==> src/rtl/dmem_port_arbiter_if.sv <==
// One requester port into the data-memory arbiter: request fields in, comb grant plus
// registered 1-cycle response out. master = requester side, slave = arbiter side.
interface dmem_port_arbiter_if;
    logic        req;
    logic        we;
    logic [31:0] addr;
    logic [31:0] wdata;
    logic [2:0]  func3;
    logic        gnt;
    logic        rvalid;
    logic [31:0] rdata;
    logic        err;

    modport master (
        output req, we, addr, wdata, func3,
        input  gnt, rvalid, rdata, err
    );

    modport slave (
        input  req, we, addr, wdata, func3,
        output gnt, rvalid, rdata, err
    );
endinterface

==> src/rtl/dmem_port_arbiter.sv <==
// Round-robin, burst-capped sharing of the single-port data memory between CPU and I2C buffer.
// Grant is comb in the request cycle, response 1 cycle later; a losing requester just holds req.
module dmem_port_arbiter #(
    parameter int MEM_BYTES = 1024,
    parameter int MAX_BURST = 4
) (
    input  logic                clk,
    input  logic                rst_n,
    dmem_port_arbiter_if.slave  cpu,
    dmem_port_arbiter_if.slave  i2c,
    output logic                mem_we,
    output logic [31:0]         mem_a,
    output logic [31:0]         mem_wd,
    output logic [2:0]          mem_func3,
    input  logic [31:0]         mem_rd
);

    localparam int CW = $clog2(MAX_BURST + 1);

    typedef enum logic {
        OWN_CPU = 1'b0,
        OWN_I2C = 1'b1
    } owner_e;

    owner_e         last_owner;
    owner_e         winner;
    owner_e         other_owner;
    logic [CW-1:0]  burst_cnt;
    logic [CW-1:0]  burst_cnt_nxt;
    logic           any_req;
    logic           keep_owner;

    logic           w_we;
    logic [31:0]    w_addr;
    logic [31:0]    w_wdata;
    logic [2:0]     w_func3;
    logic [32:0]    size;
    logic [32:0]    end_addr;
    logic           bad_func3;
    logic           misaligned;
    logic           out_of_range;
    logic           illegal;
    logic           legal_load;

    // burst_cnt==0 only occurs after reset: there is no burst to continue, so a tie
    // goes to the side opposite last_owner, which makes the CPU win the first tie.
    always_comb begin
        any_req     = cpu.req | i2c.req;
        other_owner = (last_owner == OWN_CPU) ? OWN_I2C : OWN_CPU;
        keep_owner  = (burst_cnt != '0) && (burst_cnt < CW'(MAX_BURST));
        winner      = OWN_CPU;
        if (cpu.req && i2c.req) begin
            winner = keep_owner ? last_owner : other_owner;
        end else if (i2c.req) begin
            winner = OWN_I2C;
        end

        if (winner != last_owner) begin
            burst_cnt_nxt = CW'(1);
        end else if (burst_cnt < CW'(MAX_BURST)) begin
            burst_cnt_nxt = burst_cnt + 1'b1;
        end else begin
            burst_cnt_nxt = burst_cnt;
        end
    end

    always_comb begin
        if (winner == OWN_I2C) begin
            w_we    = i2c.we;
            w_addr  = i2c.addr;
            w_wdata = i2c.wdata;
            w_func3 = i2c.func3;
        end else begin
            w_we    = cpu.we;
            w_addr  = cpu.addr;
            w_wdata = cpu.wdata;
            w_func3 = cpu.func3;
        end

        case (w_func3[1:0])
            2'b00:   size = 33'd1;
            2'b01:   size = 33'd2;
            default: size = 33'd4;
        endcase

        bad_func3    = w_we ? (w_func3 > 3'd2) : !(w_func3 inside {3'd0, 3'd1, 3'd2, 3'd4, 3'd5});
        misaligned   = ((w_func3[1:0] == 2'b01) && w_addr[0]) ||
                       ((w_func3[1:0] == 2'b10) && (w_addr[1:0] != 2'b00));
        // 33-bit sum so an address near 2^32 cannot wrap back into range
        end_addr     = {1'b0, w_addr} + size;
        out_of_range = end_addr > 33'(MEM_BYTES);
        illegal      = bad_func3 | misaligned | out_of_range;
        legal_load   = !w_we && !illegal;

        cpu.gnt   = any_req && (winner == OWN_CPU);
        i2c.gnt   = any_req && (winner == OWN_I2C);

        mem_we    = any_req && w_we && !illegal;
        mem_a     = any_req ? w_addr  : 32'h0;
        mem_wd    = any_req ? w_wdata : 32'h0;
        mem_func3 = any_req ? w_func3 : 3'b010;
    end

    always_ff @(posedge clk or negedge rst_n) begin
        if (!rst_n) begin
            last_owner <= OWN_I2C;
            burst_cnt  <= '0;
            cpu.rvalid <= 1'b0;
            cpu.err    <= 1'b0;
            cpu.rdata  <= 32'h0;
            i2c.rvalid <= 1'b0;
            i2c.err    <= 1'b0;
            i2c.rdata  <= 32'h0;
        end else begin
            cpu.rvalid <= cpu.gnt;
            cpu.err    <= cpu.gnt && illegal;
            cpu.rdata  <= (cpu.gnt && legal_load) ? mem_rd : 32'h0;
            i2c.rvalid <= i2c.gnt;
            i2c.err    <= i2c.gnt && illegal;
            i2c.rdata  <= (i2c.gnt && legal_load) ? mem_rd : 32'h0;
            if (any_req) begin
                last_owner <= winner;
                burst_cnt  <= burst_cnt_nxt;
            end
        end
    end

endmodule

==> src/flat_wrapper.sv <==
// flat-port wrapper written by rule: the top's interface ports become plain ports
module dmem_port_arbiter_flat 
#(
    parameter int MEM_BYTES = 1024,
    parameter int MAX_BURST = 4
)
  (clk, rst_n, mem_we, mem_a, mem_wd, mem_func3, mem_rd, cpu_req, cpu_we, cpu_addr, cpu_wdata, cpu_func3, cpu_gnt, cpu_rvalid, cpu_rdata, cpu_err, i2c_req, i2c_we, i2c_addr, i2c_wdata, i2c_func3, i2c_gnt, i2c_rvalid, i2c_rdata, i2c_err);
  dmem_port_arbiter_if cpu_i ();
  dmem_port_arbiter_if i2c_i ();
  input  logic clk;
  input  logic rst_n;
  output logic mem_we;
  output logic [31:0] mem_a;
  output logic [31:0] mem_wd;
  output logic [2:0] mem_func3;
  input  logic [31:0] mem_rd;
  input wire logic [$bits(cpu_i.req)-1:0] cpu_req;
  input wire logic [$bits(cpu_i.we)-1:0] cpu_we;
  input wire logic [$bits(cpu_i.addr)-1:0] cpu_addr;
  input wire logic [$bits(cpu_i.wdata)-1:0] cpu_wdata;
  input wire logic [$bits(cpu_i.func3)-1:0] cpu_func3;
  output wire logic [$bits(cpu_i.gnt)-1:0] cpu_gnt;
  output wire logic [$bits(cpu_i.rvalid)-1:0] cpu_rvalid;
  output wire logic [$bits(cpu_i.rdata)-1:0] cpu_rdata;
  output wire logic [$bits(cpu_i.err)-1:0] cpu_err;
  input wire logic [$bits(i2c_i.req)-1:0] i2c_req;
  input wire logic [$bits(i2c_i.we)-1:0] i2c_we;
  input wire logic [$bits(i2c_i.addr)-1:0] i2c_addr;
  input wire logic [$bits(i2c_i.wdata)-1:0] i2c_wdata;
  input wire logic [$bits(i2c_i.func3)-1:0] i2c_func3;
  output wire logic [$bits(i2c_i.gnt)-1:0] i2c_gnt;
  output wire logic [$bits(i2c_i.rvalid)-1:0] i2c_rvalid;
  output wire logic [$bits(i2c_i.rdata)-1:0] i2c_rdata;
  output wire logic [$bits(i2c_i.err)-1:0] i2c_err;
  assign cpu_i.req = cpu_req;
  assign cpu_i.we = cpu_we;
  assign cpu_i.addr = cpu_addr;
  assign cpu_i.wdata = cpu_wdata;
  assign cpu_i.func3 = cpu_func3;
  assign cpu_gnt = cpu_i.gnt;
  assign cpu_rvalid = cpu_i.rvalid;
  assign cpu_rdata = cpu_i.rdata;
  assign cpu_err = cpu_i.err;
  assign i2c_i.req = i2c_req;
  assign i2c_i.we = i2c_we;
  assign i2c_i.addr = i2c_addr;
  assign i2c_i.wdata = i2c_wdata;
  assign i2c_i.func3 = i2c_func3;
  assign i2c_gnt = i2c_i.gnt;
  assign i2c_rvalid = i2c_i.rvalid;
  assign i2c_rdata = i2c_i.rdata;
  assign i2c_err = i2c_i.err;
  dmem_port_arbiter #(.MEM_BYTES(MEM_BYTES), .MAX_BURST(MAX_BURST)) u_core (.clk(clk), .rst_n(rst_n), .cpu(cpu_i), .i2c(i2c_i), .mem_we(mem_we), .mem_a(mem_a), .mem_wd(mem_wd), .mem_func3(mem_func3), .mem_rd(mem_rd));
endmodule
==> config.mk <==
export PLATFORM = ihp-sg13g2
export DESIGN_NAME = dmem_port_arbiter_flat
export DESIGN_NICKNAME = d
export VERILOG_FILES = /design/src/rtl/dmem_port_arbiter_if.sv /design/src/rtl/dmem_port_arbiter.sv /design/src/flat_wrapper.sv
export SDC_FILE = /design/constraint.sdc
export NUM_CORES = 1
export LEC_CHECK = 0
export ABC_AREA = 0
export BUFFER_PORTS_ARGS = -buffer_cell sg13g2_buf_4
export CORE_ASPECT_RATIO = 0.75
export CORE_MARGIN = 22
export CORE_UTILIZATION = 49
export CTS_CLUSTER_SIZE = 4
export DETAILED_ROUTE_END_ITERATION = 16
export PLACE_DENSITY_LB_ADDON = 0.15
export SYNTH_ARGS = -nofsm -noshare
export SYNTH_HDL_FRONTEND = slang
export SYNTH_SLANG_ARGS = --single-unit
export TNS_END_PERCENT = 10
==> constraint.sdc <==
create_clock -name clk -period 2.6 [get_ports clk]
set_input_delay 0.52 -clock clk [delete_from_list [all_inputs] [get_ports clk]]
set_output_delay 0.52 -clock clk [all_outputs]
set_load 0.01 [all_outputs]
==> results_dict.tcl, run 1 <==
set metrics [dict create \
    wl_per_cell_um 32.5 \
    maxCapViolCount 0 \
    numPortBuffers 309 \
    die_area_sq_um 35700 \
    grtUsageTotal_pct 13.3 \
    synth_fp_nets 860 \
    rows 32 \
    hold_violations 0 \
    initial_core_util_pct 50.8 \
    post-route-drc-count 0 \
    critPathKind "in -> out" \
    post-dp-hpwl_mm 30.0 \
    synthDistinctLibCells 38 \
    synth_area_per_cell_sq_um 14.9 \
    critPathLaunchType "primary input" \
    nNetsFinal 1258 \
    cts_buffer_depth 2 \
    seq_area_frac_synth_pct 34.5 \
    ant_nets 0 \
    drv_fanout 1 \
    max_freq_mhz 384 \
    fin_crit_sh_pct 100 \
    cts_hold_buf 0 \
    ys_warn_count 1 \
    taps 0 \
    routed_wl_mm 35.5 \
    globalplace.congestion 0.673 \
    crit_top_cell "nand4_1" \
    first_pass_iters 5 \
    syn_to_final_growth_pct 55.2 \
    utilization_pct 78.9 \
    htreeDepth 4 \
    arrival_ns 2.09 \
    diodes 0 \
    vias 6688 \
    root_buffer "buf_8" \
    numCtsBuffers 17 \
    violations "fanout limit, setup timing" \
    end_kind "output pin" \
    power.density_nw_per_um2 260 \
    tightest_slew_ns 0.450 \
    layout_commonest_cell "buf_4" \
    final_cell_mix "buf_4 (307), buf_1 (107), nand2_1 (77), nand2b_1 (71), dfrbpq_1 (71)" \
    relSlewSlack_pct 82.0 \
    grt_max_degree 17 \
    grt_pass1_vias 6925 \
    status "finished with violations" \
    cp.required_ns 2.08 \
    fin_crit_ns 2.61 \
    grt_pass1_wl_mm 53.0 \
    cts_tree "done" \
    setup-violations-final 1 \
    clkTransAtPathRegs_ns 0.03 \
    floorplan.die.height_um 169 \
    vdd_drop_max_mv 8.44 \
    drv_slew 0 \
    crit_path_max_fanout 2 \
    core_sq_um 20100 \
    rsz0062_at_grt "true" \
    p_leak_uw 0.425 \
    syn_inst 688 \
    pre_cts_ws_ns -0.0816 \
    min_path_type "reg -> reg" \
    layout-drive-gt1-share_pct 39.5 \
    grt-ovfl-total 0 \
    cp_slowest_stage_delay_ns 0.24 \
    antenna_found_initial 0 \
    cp_slowest_cell "nand4_1" \
    io_pins 310 \
    synth.ff_latch_count 72 \
    clkSinkCount 72 \
    clkLatencyLatePin_ns 0.30 \
    drt_iter0_markers 445 \
    die_w_um 211 \
    worst_slack_ns -0.00629 \
    skew_ns 0.0100 \
    path_cells "buf_4 -> and4_2 -> nand4_1 -> buf_1 -> nor4_1 -> nand4_1 -> a22oi_1 -> o21ai_1 -> a21oi_1 -> and4_1 -> buf_8" \
    viasPerCell 6.12 \
    netlist_area_sq_um 10200 \
]
-- routing by layer --
| layer | track usage [%] | share of wire (%) | vias up | routed length [um] |
|---|---|---|---|---|
| Metal4 | 0.176 | 3.6 | 13 | 1290 |
| Metal2 | 31.6 | 48 | 3155 | 16900 |
| Metal5 | 0 | 0.17 | - | 62 |
| Metal3 | 22.6 | 49 | 241 | 17300 |
| Metal1 | - | - | 3279 | - |
-- stage by stage --
stage / total power (uW) / hold WS, ns / setup TNS (ns) / std cells / cell area (sq um)
after CTS: 4110 / 0.366 / 0 / 1093 / 15800
after global placement: 2730 / 0.334 / -0.0493 / 1052 / 14900
after global routing: 4280 / 0.369 / -0.103 / 1092 / 15900
after detailed placement: 2770 / 0.358 / -0.0816 / 1053 / 14900
final: 4120 / 0.373 / -0.00629 / 1092 / 15900
after floorplan: 2130 / 0.308 / 0 / 688 / 10200
-- cells by family (layout without fill, tap and decap cells) --
kind of cell | after synthesis | in the layout | share of synthesized area [%]
xor+xnor | 5 | 5 | 0.709
simple gates | 369 | 369 | 40.1
compound gates | 111 | 111 | 10.7
mux | 19 | 19 | 3.63
buf+inv | 112 | 516 | 10.4
flops | 72 | 72 | 34.5
-- sequential cells by signal, indices dropped and copies added, names as in the netlist --
name               flops
u_core.burst_cnt       3
u_core.cpu.err         1
u_core.cpu.rdata      32
u_core.cpu.rvalid      1
u_core.i2c.err         1
u_core.i2c.rdata      32
u_core.i2c.rvalid      1
u_core.last_owner      1
-- cell type report --
class,count,area [sq um]
Clock inverter,8,43.5
Sequential cell,72,3530
Fill cell,820,4260
Clock buffer,17,749
Inverter,46,256
Multi-Input combinational cell,504,5660
Timing Repair Buffer,445,5650
-- critical path, delay by kind of cell --
kind                   cells  cell delay, ns
buffers and inverters      3            0.29
AND/OR/NAND/NOR            5            0.90
AO/OA/AOI/OAI              3            0.39
-- where the power goes --
group	internal [uW]	switching (uW)
clock	929	401
combinational	594	622
sequential	1550	26.4
total	3070	1050
-- synthesized netlist by cell type --
| cell type | n | share of area, % |
|---|---|---|
| nor2_1 | 21 | 1.5 |
| o21ai_1 | 46 | 4.1 |
| a22oi_1 | 9 | 0.95 |
| and3_1 | 8 | 0.99 |
| nor4_2 | 61 | 13 |
| buf_2 | 9 | 0.80 |
| nor3_1 | 11 | 0.97 |
| or2_1 | 4 | 0.35 |
| nand3b_1 | 3 | 0.37 |
| or4_1 | 2 | 0.28 |
| buf_4 | 5 | 0.71 |
| buf_8 | 3 | 0.69 |
| xnor2_1 | 4 | 0.57 |
| inv_4 | 1 | 0.11 |
| mux2_2 | 4 | 0.78 |
| xor2_1 | 1 | 0.14 |
| nor4_1 | 12 | 1.3 |
| a221oi_1 | 9 | 1.3 |
| mux2_1 | 14 | 2.5 |
| nand2_1 | 77 | 5.5 |
| nand2b_1 | 71 | 6.3 |
| nand3_1 | 55 | 4.9 |
| mux4_1 | 1 | 0.37 |
| nor2_2 | 1 | 0.11 |
| and4_2 | 2 | 0.32 |
| nor2b_1 | 2 | 0.18 |
| nand4_1 | 17 | 1.8 |
| dfrbpq_1 | 72 | 34 |
| a21o_1 | 3 | 0.37 |
| buf_16 | 6 | 2.7 |
| or2_2 | 2 | 0.21 |
| a21oi_2 | 2 | 0.28 |
| buf_1 | 43 | 3.0 |
| and4_1 | 5 | 0.71 |
| and2_1 | 12 | 1.1 |
| or3_1 | 3 | 0.37 |
| a21oi_1 | 42 | 3.7 |
| inv_1 | 45 | 2.4 |
-- worst paths after layout --
check	cells past startpoint	start	slack [ns]	end
worst min register to register	2	u_core.burst_cnt[1]$_DFFE_PN0P_	0.37	u_core.burst_cnt[1]$_DFFE_PN0P_
worst max register to register	20	u_core.burst_cnt[0]$_DFFE_PN0P_	0.33	u_core.i2c.err$_DFF_PN0_
worst max-delay path	11	i2c_addr[16]	-0.006	mem_we
min in group asynchronous	1	rst_n	0.43	u_core.cpu.rdata[9]$_DFF_PN0_
max in group asynchronous	4	rst_n	1.48	u_core.i2c.rdata[15]$_DFF_PN0_
worst min-delay path	2	u_core.burst_cnt[1]$_DFFE_PN0P_	0.37	u_core.burst_cnt[1]$_DFFE_PN0P_
-- timing repair --
item,in CTS,in global routing
setup endpoints to repair,1,23
pin swaps,5,6
cloned,0,0
setup buffers,15,4
hold endpoints to repair,0,0
gates resized for setup,1,15
Note: power is estimated with default switching activity, not from simulation.
==> run 2, diff against run 1 <==
--- a/config.mk
+++ b/config.mk
@@ -9,7 +9,8 @@
 export BUFFER_PORTS_ARGS = -buffer_cell sg13g2_buf_4
 export CORE_ASPECT_RATIO = 0.75
 export CORE_MARGIN = 22
-export CORE_UTILIZATION = 49
+export CORE_UTILIZATION = 50
+export CTS_BUF_LIST = sg13g2_buf_2 sg13g2_buf_4 sg13g2_buf_8
 export CTS_CLUSTER_SIZE = 4
 export DETAILED_ROUTE_END_ITERATION = 16
 export PLACE_DENSITY_LB_ADDON = 0.15
==> results_dict.tcl, run 2 (synthesis results as in run 1) <==
set metrics [dict create \
    status "finished with violations" \
    violations "fanout limit, setup timing" \
    internal_power_uw 2600 \
    reg2reg_from "u_core.burst_cnt[0]$_DFFE_PN0P_" \
    crit_path_end "mem_we" \
    wl_per_cell_um 32.4 \
    cts_hold_buf 0 \
    skew_ns 0.00501 \
    cp_slowest_stage_delay_ns 0.21 \
    maxCapViolCount 0 \
    rr_endpoint "u_core.i2c.rdata[18]$_DFF_PN0_" \
    cp.required_ns 2.08 \
    globalplace.congestion 0.651 \
    critPathKind "in -> out" \
    path_cells "buf_4 -> nand4_1 -> buf_1 -> nor2_2 -> nand3_1 -> a221oi_1 -> mux2_2 -> and4_1 -> and3_1 -> and4_1 -> buf_4" \
    numCtsBuffers 17 \
    power.density_nw_per_um2 231 \
    p_clk_share_pct 22.3 \
    vias 6679 \
    diodes 0 \
    cts_tree "done" \
    hold_violations 0 \
    routed_wl_mm 34.9 \
    die_area_sq_um 35100 \
    post-route-drc-count 0 \
    hold_depth 2 \
    initial_core_util_pct 51.3 \
    root_buffer "buf_8" \
    multi_input_area_sq_um 5660 \
    utilization_pct 77.0 \
    end_kind "output pin" \
    antenna_found_initial 0 \
    grtUsageTotal_pct 13.2 \
    rsz0062_at_grt "true" \
    critPathLaunchType "primary input" \
    die_w_um 209 \
    drv_fanout 1 \
    syn_to_final_growth_pct 50.3 \
    cp_slowest_cell "a221oi_1" \
    reg_top3 "u_core.cpu.rdata: 32 flops, u_core.i2c.rdata: 32 flops, u_core.burst_cnt: 3 flops" \
    relSlewSlack_pct 83.5 \
    seqPwrFrac_pct 44.3 \
    vdd_drop_max_mv 4.28 \
    fin_crit_ns 2.61 \
    first_pass_iters 5 \
    final_cell_mix "buf_4 (316), buf_1 (97), nand2_1 (77), dfrbpq_1 (72), nand2b_1 (71)" \
    fin_crit_sh_pct 100 \
    p_leak_uw 0.433 \
    p_sw_share_pct 26.7 \
    drv_slew 0 \
    drt_iter0_markers 518 \
    clkTransAtPathRegs_ns 0.03 \
    numPortBuffers 309 \
    floorplan.die.height_um 168 \
    worst_slack_ns -0.00536 \
    critPathBufInv 3 \
    setup-violations-final 1 \
    grt-ovfl-total 0 \
    cp-startpoint "cpu_addr[4]" \
    grt_pass1_vias 6834 \
    core_sq_um 20000 \
    ant_nets 0 \
    nNetsFinal 1243 \
    p_switching_uw 948 \
    whs_ns 0.379 \
    htreeDepth 4 \
    taps 0 \
    worstRegToRegCells 15 \
    grt_pass1_wl_mm 52.4 \
    crit_path_max_fanout 5 \
    rows 32 \
    crit_family "simple AND/OR/NAND/NOR gates" \
    r2r_setup_slack_ns 0.30 \
    clkLatencyLatePin_ns 0.22 \
    max_freq_mhz 384 \
    grt_max_degree 17 \
    min_path_type "reg -> reg" \
    io_pins 310 \
    clkSinkCount 72 \
    post-dp-hpwl_mm 30.2 \
    arrival_ns 2.09 \
    n_fill_cell 843 \
    combPwrFrac_pct 33.3 \
    layout_commonest_cell "buf_4" \
    crit_cells 11 \
    layout-drive-gt1-share_pct 39.4 \
    cts_buffer_depth 2 \
    seqCellArea_sq_um 3530 \
    tightest_slew_ns 0.413 \
    viasPerCell 6.20 \
]
[run 2: cell count changes in the layout (fill, tap and decap cells not counted), sizes merged]
| cell | change |
|---|---|
| buf | -15 |
[run 2: area by class of cell]
class,instances,share of cell area [%]
clock buffers,17,2.61
clock inverters,8,0.283
inverters,46,1.66
multi-input cells,504,36.8
flip-flops and latches,72,22.9
repair buffers,430,35.8
[run 2: worst min path at each step]
| stage | from | slack, ns | end |
|---|---|---|---|
| 6_report | u_core.last_owner$_DFFE_PN1P_ | 0.38 | u_core.last_owner$_DFFE_PN1P_ |
| 2_1_floorplan | u_core.burst_cnt[1]$_DFFE_PN0P_ | 0.31 | u_core.burst_cnt[1]$_DFFE_PN0P_ |
| 5_1_grt | u_core.last_owner$_DFFE_PN1P_ | 0.41 | u_core.last_owner$_DFFE_PN1P_ |
| 3_5_place_dp | u_core.burst_cnt[1]$_DFFE_PN0P_ | 0.34 | u_core.burst_cnt[1]$_DFFE_PN0P_ |
| 3_3_place_gp | u_core.burst_cnt[1]$_DFFE_PN0P_ | 0.33 | u_core.burst_cnt[1]$_DFFE_PN0P_ |
| 4_1_cts | u_core.last_owner$_DFFE_PN1P_ | 0.38 | u_core.last_owner$_DFFE_PN1P_ |
[run 2: layer usage]
layer	share of wire (%)	track usage [%]	wire length (um)	up-vias
Metal5	0.063	0	22	-
Metal4	3.5	0.229	1240	3
Metal3	49	22.7	17200	264
Metal2	47	30.6	16500	3155
Metal1	-	-	-	3257
[run 2: power groups by stage]
stage	combinational [uW]	sequential, uW	clock [uW]
floorplan	552	1580	0
global placement	1130	1590	0
detailed placement	1170	1590	0
CTS	1170	1570	809
global route	1270	1580	845
finish	1180	1570	794
[run 2: per-stage QoR]
stage	setup TNS, ns	setup WS (ns)	instance area, sq um	power [uW]	instances
2_1_floorplan	0	0.183	10200	2130	688
3_3_place_gp	0	0.0155	14900	2710	1046
3_5_place_dp	-0.0212	-0.0212	14900	2750	1046
4_1_cts	0	0.000274	15300	3560	1073
5_1_grt	-0.0793	-0.0793	15400	3690	1077
6_report	-0.00536	-0.00536	15400	3550	1077
[run 2: tightest hold or removal path, cell delays in order (launching register included)]
cell and delay [ns]:
dfrbpq_1 0.21, o21ai_1 0.10, inv_1 0.03
[run 2: timing repair]
item,CTS,global route
setup endpoints to repair,1,2
setup buffers,2,4
pin swaps,4,5
resized for setup,0,2
==> run 3, diff against run 2 <==
--- a/config.mk
+++ b/config.mk
@@ -14,6 +14,7 @@
 export CTS_CLUSTER_SIZE = 4
 export DETAILED_ROUTE_END_ITERATION = 16
 export PLACE_DENSITY_LB_ADDON = 0.15
+export SETUP_SLACK_MARGIN = 0.15
 export SYNTH_ARGS = -nofsm -noshare
 export SYNTH_HDL_FRONTEND = slang
 export SYNTH_SLANG_ARGS = --single-unit
==> constraint.sdc (replaced) <==
create_clock -name clk -period 2.6 [get_ports clk]
set_input_delay 0.52 -clock clk [delete_from_list [all_inputs] [get_ports clk]]
set_output_delay 0.52 -clock clk [all_outputs]
set_load 0.02 [all_outputs]
==> results_dict.tcl, run 3 (synthesis results as in run 1) <==
set metrics [dict create \
    taps 0 \
    cp-startpoint "i2c_addr[13]" \
    cp_slowest_cell "nor4_2" \
    crit_cells 23 \
    diodes 0 \
    relSlewSlack_pct 83.8 \
    cp_slowest_stage_delay_ns 0.23 \
    wl_per_cell_um 32.9 \
    internal_power_uw 2640 \
    crit_path_end "u_core.cpu.err$_DFF_PN0_" \
    viasPerCell 6.23 \
    maxCapViolCount 0 \
    seqPwrFrac_pct 42.8 \
    rsz0062_at_grt "true" \
    violations "fanout limit, setup timing" \
    core_sq_um 20000 \
    numPortBuffers 309 \
    power.density_nw_per_um2 235 \
    critPathLaunchType "primary input" \
    drv_slew 0 \
    rr_endpoint "u_core.cpu.err$_DFF_PN0_" \
    clkTransAtPathRegs_ns 0.03 \
    fin_crit_ns 2.74 \
    grt_max_degree 17 \
    setup-violations-final 3 \
    syn_to_final_growth_pct 52.8 \
    crit_family "buffers and inverters" \
    die_area_sq_um 35100 \
    dpl-instance-area_sq_um 14900 \
    grt-ovfl-total 0 \
    first_pass_iters 5 \
    r2r_setup_slack_ns 0.06 \
    reg2reg_from "u_core.burst_cnt[0]$_DFFE_PN0P_" \
    final_cell_mix "buf_4 (316), buf_1 (101), nand2_1 (77), dfrbpq_1 (72), nand2b_1 (71)" \
    antenna_found_initial 0 \
    nNetsFinal 1261 \
    whs_ns 0.363 \
    grt_pass1_wl_mm 52.8 \
    layout_commonest_cell "buf_4" \
    vias 6820 \
    cts_hold_buf 0 \
    hold_violations 0 \
    globalplace.congestion 0.659 \
    pre_cts_ws_ns -0.0860 \
    reg_top3 "u_core.cpu.rdata: 32 flops, u_core.i2c.rdata: 32 flops, u_core.burst_cnt: 3 flops" \
    grt_pass1_vias 6835 \
    htreeDepth 4 \
    p_sw_share_pct 28.3 \
    crit_top_cell "buf_1" \
    final_cells 1095 \
    combPwrFrac_pct 35.6 \
    layout-drive-gt1-share_pct 40.2 \
    die_w_um 209 \
    arrival_ns 2.85 \
    end_kind "flip-flop" \
    p_switching_uw 1040 \
    skew_ns 0.00826 \
    clkLatencyLatePin_ns 0.23 \
    numCtsBuffers 17 \
    min_path_type "reg -> reg" \
    floorplan.die.height_um 168 \
    finalPower_uw 3680 \
    post-dp-hpwl_mm 30.3 \
    post-route-drc-count 0 \
    p_clk_share_pct 21.6 \
    critPathKind "in -> reg" \
    max_freq_mhz 365 \
    status "finished with violations" \
    drv_fanout 1 \
    root_buffer "buf_8" \
    final_area_sq_um 15600 \
    ant_nets 0 \
    critPathBufInv 15 \
    routed_wl_mm 36.0 \
    p_leak_uw 0.421 \
    vdd_drop_max_mv 3.44 \
    initial_core_util_pct 51.3 \
    grtUsageTotal_pct 13.4 \
    worst_slack_ns -0.143 \
    io_pins 310 \
    path_cells "buf_16 -> and4_2 -> nand4_1 -> nor4_2 -> mux2_2 -> a221oi_1 -> and4_1 -> and3_1 -> buf_1 -> buf_1 -> buf_1 -> buf_1 -> buf_1 -> buf_1 -> buf_1 -> buf_1 -> buf_1 -> buf_1 -> buf_1 -> buf_1 -> buf_1 -> buf_2 -> a21oi_2" \
    dp_cells 1054 \
    cts_buffer_depth 2 \
    rows 32 \
    crit_path_max_fanout 2 \
    cp.required_ns 2.71 \
    clkSinkCount 72 \
    fin_crit_sh_pct 106 \
    tightest_slew_ns 0.405 \
    worstRegToRegCells 24 \
    drt_iter0_markers 619 \
    cts_tree "done" \
]
==> run 3: cell count changes in the layout (fill, tap and decap cells not counted), sizes merged <==
cell,change
buf,+18
==> run 3: power groups by stage <==
stage	registers (uW)	clock network [uW]	logic [uW]
floorplan	1580	0	630
global placement	1580	0	1210
detailed placement	1590	0	1250
CTS	1570	803	1270
global route	1580	843	1400
finish	1570	795	1310
==> run 3: worst min path at each step <==
| stage | slack [ns] | from | endpoint | cells after the start |
|---|---|---|---|---|
| final | 0.36 | u_core.burst_cnt[1]$_DFFE_PN0P_ | u_core.burst_cnt[1]$_DFFE_PN0P_ | 2 |
| after global routing | 0.38 | u_core.burst_cnt[1]$_DFFE_PN0P_ | u_core.burst_cnt[1]$_DFFE_PN0P_ | 2 |
| after CTS | 0.36 | u_core.burst_cnt[1]$_DFFE_PN0P_ | u_core.burst_cnt[1]$_DFFE_PN0P_ | 2 |
| after detailed placement | 0.34 | u_core.burst_cnt[1]$_DFFE_PN0P_ | u_core.burst_cnt[1]$_DFFE_PN0P_ | 2 |
| after global placement | 0.34 | u_core.burst_cnt[1]$_DFFE_PN0P_ | u_core.burst_cnt[1]$_DFFE_PN0P_ | 2 |
| after floorplan | 0.31 | u_core.burst_cnt[1]$_DFFE_PN0P_ | u_core.burst_cnt[1]$_DFFE_PN0P_ | 2 |
==> run 3: routing by layer <==
| metal | track usage (%) | vias up | wire, um |
|---|---|---|---|
| Metal1 | - | 3291 | - |
| Metal4 | 0.598 | 14 | 1830 |
| Metal2 | 32.7 | 3221 | 17400 |
| Metal5 | 0 | - | 96 |
| Metal3 | 21.7 | 294 | 16700 |
==> run 3: worst min-delay path: stages, from the launching register on <==
cell      delay [ns]
dfrbpq_1        0.20
inv_1           0.06
o21ai_1         0.07
==> run 3: area by class of cell <==
cell class	instances	area, sq um
timing repair buffer	448	5760
sequential	72	3530
inverter	46	256
clock inverter	8	43.5
fill	806	4330
multi-input combinational	504	5660
clock buffer	17	401
==> run 3: timing repair <==
item,4_1_cts,5_1_grt
setup endpoints to repair,23,32
pin swaps,10,5
resized for setup,14,24
setup buffers,15,1
hold endpoints to repair,0,0
==> run 3: through the flow <==
stage	setup TNS, ns	util, %
6_report	-0.417	78.3
5_1_grt	-0.729	78.3
4_1_cts	-0.0462	77.7
3_5_place_dp	-0.0860	74.5
3_3_place_gp	0	74.5
2_1_floorplan	0	-
